--- config.mk ---
export PLATFORM = ihp-sg13g2
export DESIGN_NAME = easyaxi_mst_rd_arb_flat
export DESIGN_NICKNAME = d
export VERILOG_FILES = /design/src/rtl/easyaxi_mst_rd_arb_if.sv /design/src/rtl/easyaxi_mst_rd_arb.sv /design/src/flat_wrapper.sv
export SDC_FILE = /design/constraint.sdc
export NUM_CORES = 1
export LEC_CHECK = 0
export BUFFER_PORTS_ARGS = -buffer_cell sg13g2_buf_2
export CORE_MARGIN = 22
export CORE_UTILIZATION = 29
export CTS_BUF_LIST = sg13g2_buf_8 sg13g2_buf_16
export CTS_CLUSTER_DIAMETER = 100
export DETAILED_ROUTE_END_ITERATION = 12
export PLACE_DENSITY_LB_ADDON = 0.2
export SLEW_MARGIN = 0
export SYNTH_ARGS = -nofsm -noshare
export SYNTH_HDL_FRONTEND = slang
export SYNTH_SLANG_ARGS = --single-unit
--- constraint.sdc ---
create_clock -name clk -period 5.02 [get_ports clk]
set_clock_uncertainty 0.2 [all_clocks]
set_input_delay 0.753 -clock clk [delete_from_list [all_inputs] [get_ports clk]]
set_output_delay 0.753 -clock clk [all_outputs]
set_load 0.1 [all_outputs]
--- src/rtl/easyaxi_mst_rd_arb_if.sv ---
// AXI read master port (AR + R) shared by the read arbiter.
// master: drives AR and rready; slave: drives arready and R.
`ifndef AXI_ID_W
`define AXI_ID_W 4
`endif
`ifndef AXI_ADDR_W
`define AXI_ADDR_W 32
`endif
`ifndef AXI_LEN_W
`define AXI_LEN_W 8
`endif
`ifndef AXI_SIZE_W
`define AXI_SIZE_W 3
`endif
`ifndef AXI_BURST_W
`define AXI_BURST_W 2
`endif
`ifndef AXI_DATA_W
`define AXI_DATA_W 32
`endif
`ifndef AXI_RESP_W
`define AXI_RESP_W 2
`endif
`ifndef AXI_USER_W
`define AXI_USER_W 1
`endif

interface easyaxi_mst_rd_arb_if;
    logic                      arvalid;
    logic                      arready;
    logic [`AXI_ID_W-1:0]      arid;
    logic [`AXI_ADDR_W-1:0]    araddr;
    logic [`AXI_LEN_W-1:0]     arlen;
    logic [`AXI_SIZE_W-1:0]    arsize;
    logic [`AXI_BURST_W-1:0]   arburst;
    logic [`AXI_USER_W-1:0]    aruser;
    logic                      rvalid;
    logic                      rready;
    logic [`AXI_ID_W-1:0]      rid;
    logic [`AXI_DATA_W-1:0]    rdata;
    logic [`AXI_RESP_W-1:0]    rresp;
    logic                      rlast;
    logic [`AXI_USER_W-1:0]    ruser;

    modport master (
        output arvalid, arid, araddr, arlen, arsize, arburst, aruser,
        output rready,
        input  arready,
        input  rvalid, rid, rdata, rresp, rlast, ruser
    );

    modport slave (
        input  arvalid, arid, araddr, arlen, arsize, arburst, aruser,
        input  rready,
        output arready,
        output rvalid, rid, rdata, rresp, rlast, ruser
    );
endinterface

--- src/rtl/easyaxi_mst_rd_arb.sv ---
// Round-robin AR arbiter + RID router sharing one AXI read master port.
// Ports: clk/rst, per-source flattened AR/R, ost_full, route_err, idle, axi_mst.
`ifndef AXI_ID_W
`define AXI_ID_W 4
`endif
`ifndef AXI_ADDR_W
`define AXI_ADDR_W 32
`endif
`ifndef AXI_LEN_W
`define AXI_LEN_W 8
`endif
`ifndef AXI_SIZE_W
`define AXI_SIZE_W 3
`endif
`ifndef AXI_BURST_W
`define AXI_BURST_W 2
`endif
`ifndef AXI_DATA_W
`define AXI_DATA_W 32
`endif
`ifndef AXI_RESP_W
`define AXI_RESP_W 2
`endif
`ifndef AXI_USER_W
`define AXI_USER_W 1
`endif

module easyaxi_mst_rd_arb #(
    parameter int SRC_NUM = 4,
    parameter int SRC_W   = 2,
    parameter int LID_W   = 2,
    parameter int MAX_OST = 8,
    parameter int OST_W   = 4
) (
    input  logic                              clk,
    input  logic                              rst,
    input  logic [SRC_NUM-1:0]                src_arvalid,
    output logic [SRC_NUM-1:0]                src_arready,
    input  logic [SRC_NUM*LID_W-1:0]          src_arid,
    input  logic [SRC_NUM*`AXI_ADDR_W-1:0]    src_araddr,
    input  logic [SRC_NUM*`AXI_LEN_W-1:0]     src_arlen,
    input  logic [SRC_NUM*`AXI_SIZE_W-1:0]    src_arsize,
    input  logic [SRC_NUM*`AXI_BURST_W-1:0]   src_arburst,
    output logic [SRC_NUM-1:0]                src_rvalid,
    input  logic [SRC_NUM-1:0]                src_rready,
    output logic [LID_W-1:0]                  src_rid,
    output logic [`AXI_DATA_W-1:0]            src_rdata,
    output logic [`AXI_RESP_W-1:0]            src_rresp,
    output logic                              src_rlast,
    output logic [SRC_NUM-1:0]                src_ost_full,
    output logic                              route_err,
    output logic                              idle,
    easyaxi_mst_rd_arb_if.master              axi_mst
);

    localparam int AW = `AXI_ADDR_W;
    localparam int LW = `AXI_LEN_W;
    localparam int SW = `AXI_SIZE_W;
    localparam int BW = `AXI_BURST_W;

    typedef enum logic {S_EMPTY, S_FULL} slot_e;

    slot_e                  state;
    slot_e                  state_nx;
    logic [SRC_W-1:0]       rr_ptr;
    logic [OST_W-1:0]       cnt [SRC_NUM];
    logic [SRC_NUM-1:0]     elig;
    logic [SRC_NUM-1:0]     cnt_nz;
    logic [SRC_NUM-1:0]     dec;
    logic                   gnt_vld;
    logic [SRC_W-1:0]       gnt_idx;
    logic [SRC_W:0]         pos;
    logic                   ar_hs;
    logic                   capture;
    logic                   grant;
    logic [SRC_W-1:0]       r_idx;
    logic                   r_ok;
    logic                   r_hs;
    logic [`AXI_ID_W-1:0]   arid_q;
    logic [AW-1:0]          araddr_q;
    logic [LW-1:0]          arlen_q;
    logic [SW-1:0]          arsize_q;
    logic [BW-1:0]          arburst_q;
    logic                   unused_ok;

    always_comb begin
        for (int s = 0; s < SRC_NUM; s++) begin
            src_ost_full[s] = (cnt[s] == OST_W'(MAX_OST));
            cnt_nz[s]       = |cnt[s];
        end
    end

    assign elig = src_arvalid & ~src_ost_full;

    // Scan from the farthest offset down so the nearest eligible source
    // at or after rr_ptr is the last (winning) assignment.
    always_comb begin
        gnt_vld = 1'b0;
        gnt_idx = '0;
        pos     = '0;
        for (int i = SRC_NUM - 1; i >= 0; i--) begin
            pos = {1'b0, rr_ptr} + (SRC_W+1)'(i);
            if (pos >= (SRC_W+1)'(SRC_NUM))
                pos = pos - (SRC_W+1)'(SRC_NUM);
            if (elig[pos[SRC_W-1:0]]) begin
                gnt_vld = 1'b1;
                gnt_idx = pos[SRC_W-1:0];
            end
        end
    end

    assign ar_hs   = axi_mst.arvalid & axi_mst.arready;
    assign capture = (state == S_EMPTY) | ar_hs;
    // Reset also masks the combinational accept so no source sees a
    // handshake that the slot would then discard.
    assign grant   = ~rst & capture & gnt_vld;

    assign src_arready = grant ? (SRC_NUM'(1) << gnt_idx) : '0;

    always_ff @(posedge clk or posedge rst) begin
        if (rst) state <= S_EMPTY;
        else     state <= state_nx;
    end

    always_comb begin
        state_nx = state;
        unique case (state)
            S_EMPTY: if (grant) state_nx = S_FULL;
            S_FULL:  if (ar_hs && !grant) state_nx = S_EMPTY;
            default: state_nx = S_EMPTY;
        endcase
    end

    always_ff @(posedge clk or posedge rst) begin
        if (rst) begin
            rr_ptr    <= '0;
            arid_q    <= '0;
            araddr_q  <= '0;
            arlen_q   <= '0;
            arsize_q  <= '0;
            arburst_q <= '0;
        end else if (grant) begin
            rr_ptr    <= (int'(gnt_idx) == SRC_NUM - 1) ? '0 : gnt_idx + 1'b1;
            arid_q    <= {gnt_idx, src_arid[int'(gnt_idx)*LID_W +: LID_W]};
            araddr_q  <= src_araddr[int'(gnt_idx)*AW +: AW];
            arlen_q   <= src_arlen[int'(gnt_idx)*LW +: LW];
            arsize_q  <= src_arsize[int'(gnt_idx)*SW +: SW];
            arburst_q <= src_arburst[int'(gnt_idx)*BW +: BW];
        end
    end

    assign axi_mst.arvalid = (state == S_FULL);
    assign axi_mst.arid    = arid_q;
    assign axi_mst.araddr  = araddr_q;
    assign axi_mst.arlen   = arlen_q;
    assign axi_mst.arsize  = arsize_q;
    assign axi_mst.arburst = arburst_q;
    assign axi_mst.aruser  = '0;

    assign r_idx = axi_mst.rid[`AXI_ID_W-1 -: SRC_W];
    assign r_ok  = ({1'b0, r_idx} < (SRC_W+1)'(SRC_NUM));

    // Beats for a nonexistent source are accepted and dropped so the
    // shared R channel can never deadlock.
    assign axi_mst.rready = r_ok ? src_rready[r_idx] : 1'b1;
    assign src_rvalid     = (axi_mst.rvalid & r_ok) ? (SRC_NUM'(1) << r_idx) : '0;
    assign src_rid        = axi_mst.rid[LID_W-1:0];
    assign src_rdata      = axi_mst.rdata;
    assign src_rresp      = axi_mst.rresp;
    assign src_rlast      = axi_mst.rlast;
    assign r_hs           = axi_mst.rvalid & axi_mst.rready;

    always_comb begin
        for (int s = 0; s < SRC_NUM; s++)
            dec[s] = r_hs & axi_mst.rlast & r_ok & (r_idx == SRC_W'(s));
    end

    // Decrement at zero saturates: RLASTs of bursts issued before a
    // reset may still arrive afterwards.
    always_ff @(posedge clk or posedge rst) begin
        if (rst) begin
            for (int s = 0; s < SRC_NUM; s++) cnt[s] <= '0;
        end else begin
            for (int s = 0; s < SRC_NUM; s++) begin
                if (src_arready[s] && !dec[s])
                    cnt[s] <= cnt[s] + 1'b1;
                else if (dec[s] && !src_arready[s] && cnt_nz[s])
                    cnt[s] <= cnt[s] - 1'b1;
            end
        end
    end

    always_ff @(posedge clk or posedge rst) begin
        if (rst) route_err <= 1'b0;
        else     route_err <= axi_mst.rvalid & ~r_ok;
    end

    assign idle = (state == S_EMPTY) & ~|cnt_nz;

    assign unused_ok = &{1'b0, axi_mst.ruser};

endmodule

--- src/flat_wrapper.sv ---
// flat-port wrapper written by rule: the top's interface ports become plain ports
module easyaxi_mst_rd_arb_flat 
#(
    parameter int SRC_NUM = 4,
    parameter int SRC_W   = 2,
    parameter int LID_W   = 2,
    parameter int MAX_OST = 8,
    parameter int OST_W   = 4
)
  (clk, rst, src_arvalid, src_arready, src_arid, src_araddr, src_arlen, src_arsize, src_arburst, src_rvalid, src_rready, src_rid, src_rdata, src_rresp, src_rlast, src_ost_full, route_err, idle, axi_mst_arvalid, axi_mst_arid, axi_mst_araddr, axi_mst_arlen, axi_mst_arsize, axi_mst_arburst, axi_mst_aruser, axi_mst_rready, axi_mst_arready, axi_mst_rvalid, axi_mst_rid, axi_mst_rdata, axi_mst_rresp, axi_mst_rlast, axi_mst_ruser);
  easyaxi_mst_rd_arb_if axi_mst_i ();
  input  logic clk;
  input  logic rst;
  input  logic [SRC_NUM-1:0] src_arvalid;
  output logic [SRC_NUM-1:0] src_arready;
  input  logic [SRC_NUM*LID_W-1:0] src_arid;
  input  logic [SRC_NUM*`AXI_ADDR_W-1:0] src_araddr;
  input  logic [SRC_NUM*`AXI_LEN_W-1:0] src_arlen;
  input  logic [SRC_NUM*`AXI_SIZE_W-1:0] src_arsize;
  input  logic [SRC_NUM*`AXI_BURST_W-1:0] src_arburst;
  output logic [SRC_NUM-1:0] src_rvalid;
  input  logic [SRC_NUM-1:0] src_rready;
  output logic [LID_W-1:0] src_rid;
  output logic [`AXI_DATA_W-1:0] src_rdata;
  output logic [`AXI_RESP_W-1:0] src_rresp;
  output logic src_rlast;
  output logic [SRC_NUM-1:0] src_ost_full;
  output logic route_err;
  output logic idle;
  output wire logic [$bits(axi_mst_i.arvalid)-1:0] axi_mst_arvalid;
  output wire logic [$bits(axi_mst_i.arid)-1:0] axi_mst_arid;
  output wire logic [$bits(axi_mst_i.araddr)-1:0] axi_mst_araddr;
  output wire logic [$bits(axi_mst_i.arlen)-1:0] axi_mst_arlen;
  output wire logic [$bits(axi_mst_i.arsize)-1:0] axi_mst_arsize;
  output wire logic [$bits(axi_mst_i.arburst)-1:0] axi_mst_arburst;
  output wire logic [$bits(axi_mst_i.aruser)-1:0] axi_mst_aruser;
  output wire logic [$bits(axi_mst_i.rready)-1:0] axi_mst_rready;
  input wire logic [$bits(axi_mst_i.arready)-1:0] axi_mst_arready;
  input wire logic [$bits(axi_mst_i.rvalid)-1:0] axi_mst_rvalid;
  input wire logic [$bits(axi_mst_i.rid)-1:0] axi_mst_rid;
  input wire logic [$bits(axi_mst_i.rdata)-1:0] axi_mst_rdata;
  input wire logic [$bits(axi_mst_i.rresp)-1:0] axi_mst_rresp;
  input wire logic [$bits(axi_mst_i.rlast)-1:0] axi_mst_rlast;
  input wire logic [$bits(axi_mst_i.ruser)-1:0] axi_mst_ruser;
  assign axi_mst_arvalid = axi_mst_i.arvalid;
  assign axi_mst_arid = axi_mst_i.arid;
  assign axi_mst_araddr = axi_mst_i.araddr;
  assign axi_mst_arlen = axi_mst_i.arlen;
  assign axi_mst_arsize = axi_mst_i.arsize;
  assign axi_mst_arburst = axi_mst_i.arburst;
  assign axi_mst_aruser = axi_mst_i.aruser;
  assign axi_mst_rready = axi_mst_i.rready;
  assign axi_mst_i.arready = axi_mst_arready;
  assign axi_mst_i.rvalid = axi_mst_rvalid;
  assign axi_mst_i.rid = axi_mst_rid;
  assign axi_mst_i.rdata = axi_mst_rdata;
  assign axi_mst_i.rresp = axi_mst_rresp;
  assign axi_mst_i.rlast = axi_mst_rlast;
  assign axi_mst_i.ruser = axi_mst_ruser;
  easyaxi_mst_rd_arb #(.SRC_NUM(SRC_NUM), .SRC_W(SRC_W), .LID_W(LID_W), .MAX_OST(MAX_OST), .OST_W(OST_W)) u_core (.clk(clk), .rst(rst), .src_arvalid(src_arvalid), .src_arready(src_arready), .src_arid(src_arid), .src_araddr(src_araddr), .src_arlen(src_arlen), .src_arsize(src_arsize), .src_arburst(src_arburst), .src_rvalid(src_rvalid), .src_rready(src_rready), .src_rid(src_rid), .src_rdata(src_rdata), .src_rresp(src_rresp), .src_rlast(src_rlast), .src_ost_full(src_ost_full), .route_err(route_err), .idle(idle), .axi_mst(axi_mst_i));
endmodule
==> impl_metrics.py <==
metrics = {
    "timing": {
        "drv_fanout": 1,
        "period_share_pct": 63.8,
        "layout_min_cycle_time_ns": 3.20,
        "worst_slew_margin_rel_pct": 84.5,
        "setup_viol": 0,
        "clock.fmax_mhz": 312,
        "grt_setup_unrepaired": "no",
        "slew_violations": 0,
        "hold_viol_final": 0,
        "tns_ns": 0,
        "worst_slew_pin_slew_ns": 0.388,
    },
    "synthesis": {
        "synth_common_cells": "mux2_1 (79), dfrbpq_1 (68), inv_1 (58)",
        "yosys.area_share.simple_pct": 15.6,
        "synth_seq_cells": 68,
        "syn_area_sq_um": 9120,
        "synth_compound_area_share_pct": 17.3,
        "muxShareOfSynthArea_pct": 16.1,
        "synth_most_common_cell": "mux2_1",
        "synthFlopType": "dfrbpq_1",
        "avgSynthCellArea_sq_um": 15.2,
        "yosysTopAreaCell": "dfrbpq_1",
        "ys_seq_area_share_pct": 36.5,
        "synth_xor_area_share_pct": 0.477,
        "synth.area.top_cells": "dfrbpq_1 (37%), mux2_1 (16%), a22oi_1 (6.3%)",
        "synth_comb_area_leader": "compound AO/OA/AOI/OAI gates",
        "synth_cell_types": 37,
        "syn_inst": 602,
        "yosysWarnings": 1,
        "synth_top_area_share_pct": 36.5,
    },
    "place": {
        "hpwl_um": 23000,
        "port_buffers": 267,
        "place_area_sq_um": 11000,
        "place_congestion": 0.606,
    },
    "setup_path": {
        "path_cells": "buf_2 -> o21ai_1 -> a221oi_1 -> and4_1 -> buf_1 -> buf_1 -> and2_2 -> buf_2",
        "r2r_slack_ns": 2.40,
        "cp.required_ns": 4.07,
        "start_kind": "input pin",
        "cp_max_fo": 8,
        "path_class": "in -> out",
        "slowest_stage": "and4_1",
        "crit_family": "buffers and inverters",
        "cpPeakStageDelay_ns": 0.27,
        "end_kind": "primary output",
        "reg2reg_depth": 10,
        "crit_buf_inv": 4,
        "arrival_ns": 2.25,
        "crit_cells": 8,
    },
    "detailed_routing": {
        "wl_metal4_um": 325,
        "finalWirelength_um": 27100,
        "ant_nets": 0,
        "wl_metal3_um": 13500,
        "vias_per_cell": 5.77,
        "routedWlPerCell_um": 31.2,
        "wl_metal2_um": 13300,
        "drc_errors": 0,
        "drtIter0Drc": 215,
        "vias": 5015,
        "dr.pass1.iters": 4,
    },
    "cts": {
        "cts_hold_buf": 0,
        "cts_inserted_buffers": 17,
        "cts_tree": "done",
        "htree_levels": 4,
        "cts_resized": 0,
        "path_clk_slew_ns": 0.03,
        "clk_latency_ns": 0.29,
        "post_cts.repair.setup_buffers": 0,
        "cts_buffer_depth": 2,
        "cts.sinks": 68,
        "root_buffer": "buf_8",
    },
    "global_route": {
        "grt_start_max_net_pins": 17,
        "overflow": 0,
        "grt.total_usage_pct": 7.20,
        "grt_pass1_wl_um": 38900,
        "antenna_found_initial": 0,
        "grt_pass1_vias": 5428,
    },
    "job": {
        "drv_cap": 0,
    },
    "pwr": {
        "p_total_mw": 3.43,
        "p_leak_nw": 1250,
        "p_per_area_nw_per_um2": 289,
        "vdd_ir_drop_max_uv": 4600,
    },
    "min_path": {
        "whs_path_depth": 2,
        "holdCritPathClass": "reg -> reg",
    },
    "finish": {
        "area.growth.synth_to_final_pct": 30.1,
        "num-nets-final": 1099,
        "nFillCells": 2014,
        "antennaDiodeCount": 0,
        "drive_gt1_share_pct": 33.4,
        "final_cell_area_sq_um": 11900,
    },
    "die": {
        "die_w_um": 221,
        "die_height_um": 221,
        "die-area_sq_um": 49000,
        "coreArea_sq_um": 30800,
        "taps": 0,
        "start_util_pct": 29.6,
        "ios": 343,
        "rows": 46,
    },
    "status": {
        "status": "finished, violations left",
        "violations": "fanout limit",
    },
}
-- flip-flops by register name, summed over array words and instances, names as in the netlist --
signal,cells
u_core.axi_mst.arburst,2
u_core.axi_mst.arsize,3
u_core.axi_mst.araddr,32
u_core.axi_mst.arvalid,1
u_core.axi_mst.arlen,8
u_core.rr_ptr,2
u_core.axi_mst.arid,4
u_core.cnt,16
-- final timing paths --
check | startpoint | to
setup / recovery | src_arvalid[3] | src_arready[1]
setup reg to reg | u_core.cnt[9] | u_core.axi_mst.araddr[22]
max in group asynchronous | rst | u_core.cnt[11]
min in group asynchronous | rst | u_core.axi_mst.araddr[3]
hold reg to reg | u_core.axi_mst.arid[3] | u_core.axi_mst.arid[3]
hold / removal | u_core.axi_mst.arid[3] | u_core.axi_mst.arid[3]
-- through the flow --
stage / hold slack [ns] / util (%) / setup slack (ns) / instances
2_1_floorplan: 0.112 / - / 2.26 / 603
3_3_place_gp: 0.0744 / 35.9 / 1.83 / 840
3_5_place_dp: 0.0785 / 35.9 / 1.81 / 840
4_1_cts: 0.0861 / 38.5 / 1.80 / 869
5_1_grt: 0.113 / 38.5 / 1.65 / 869
6_report: 0.0825 / 38.5 / 1.82 / 869
-- per-layer routing --
layer / global-route usage (%) / part of all wire, %
Metal2: 16.4 / 49
Metal3: 12.7 / 50
Metal4: 0.137 / 1.2
Metal5: 0 / 0
-- power breakdown --
part	internal (mW)	switching (mW)
Combinational	0.475	1.11
Sequential	1.05	0.100
Clock	0.483	0.207
Total	2.01	1.42
-- placed cells by master (no fill, tap or decap), types with 12 or more instances in the layout --
master / count
buf_2: 267
o21ai_1: 47
nor2_1: 18
dfrbpq_1: 68
mux2_1: 79
nand4_1: 14
a22oi_1: 53
inv_1: 70
nand2_1: 38
a21oi_1: 14
buf_16: 16
buf_1: 60
a221oi_1: 24
nand3_1: 12
-- area by class of cell --
| cell class | count | area (sq um) | area share, % |
|---|---|---|---|
| Tie cell | 2 | 14.5 | 0.122 |
| Clock inverter | 12 | 65.3 | 0.551 |
| Multi-Input combinational cell | 384 | 4520 | 38.1 |
| Sequential cell | 68 | 3330 | 28.1 |
| Timing Repair Buffer | 327 | 2860 | 24.1 |
| Inverter | 59 | 327 | 2.75 |
| Clock buffer | 17 | 749 | 6.32 |
-- worst register-to-register path, stage by stage, from the launching register on --
cell and delay [ns]:
dfrbpq_1 0.22, or2_1 0.17, o21ai_1 0.27, a221oi_1 0.17, nor3_2 0.29, buf_1 0.28, buf_1 0.25, buf_1 0.27
mux2_1 0.22, a22oi_1 0.10, o21ai_1 0.07
-- kinds of logic after synthesis --
logic type | Yosys count
buffers and inverters | 149
DFF | 68
AOI/OAI and AO/OA | 146
muxes | 80
other | 1
xor gates and xnor gates | 3
and+or+nand+nor | 155
No activity file was read; power rests on OpenSTA's default activity.
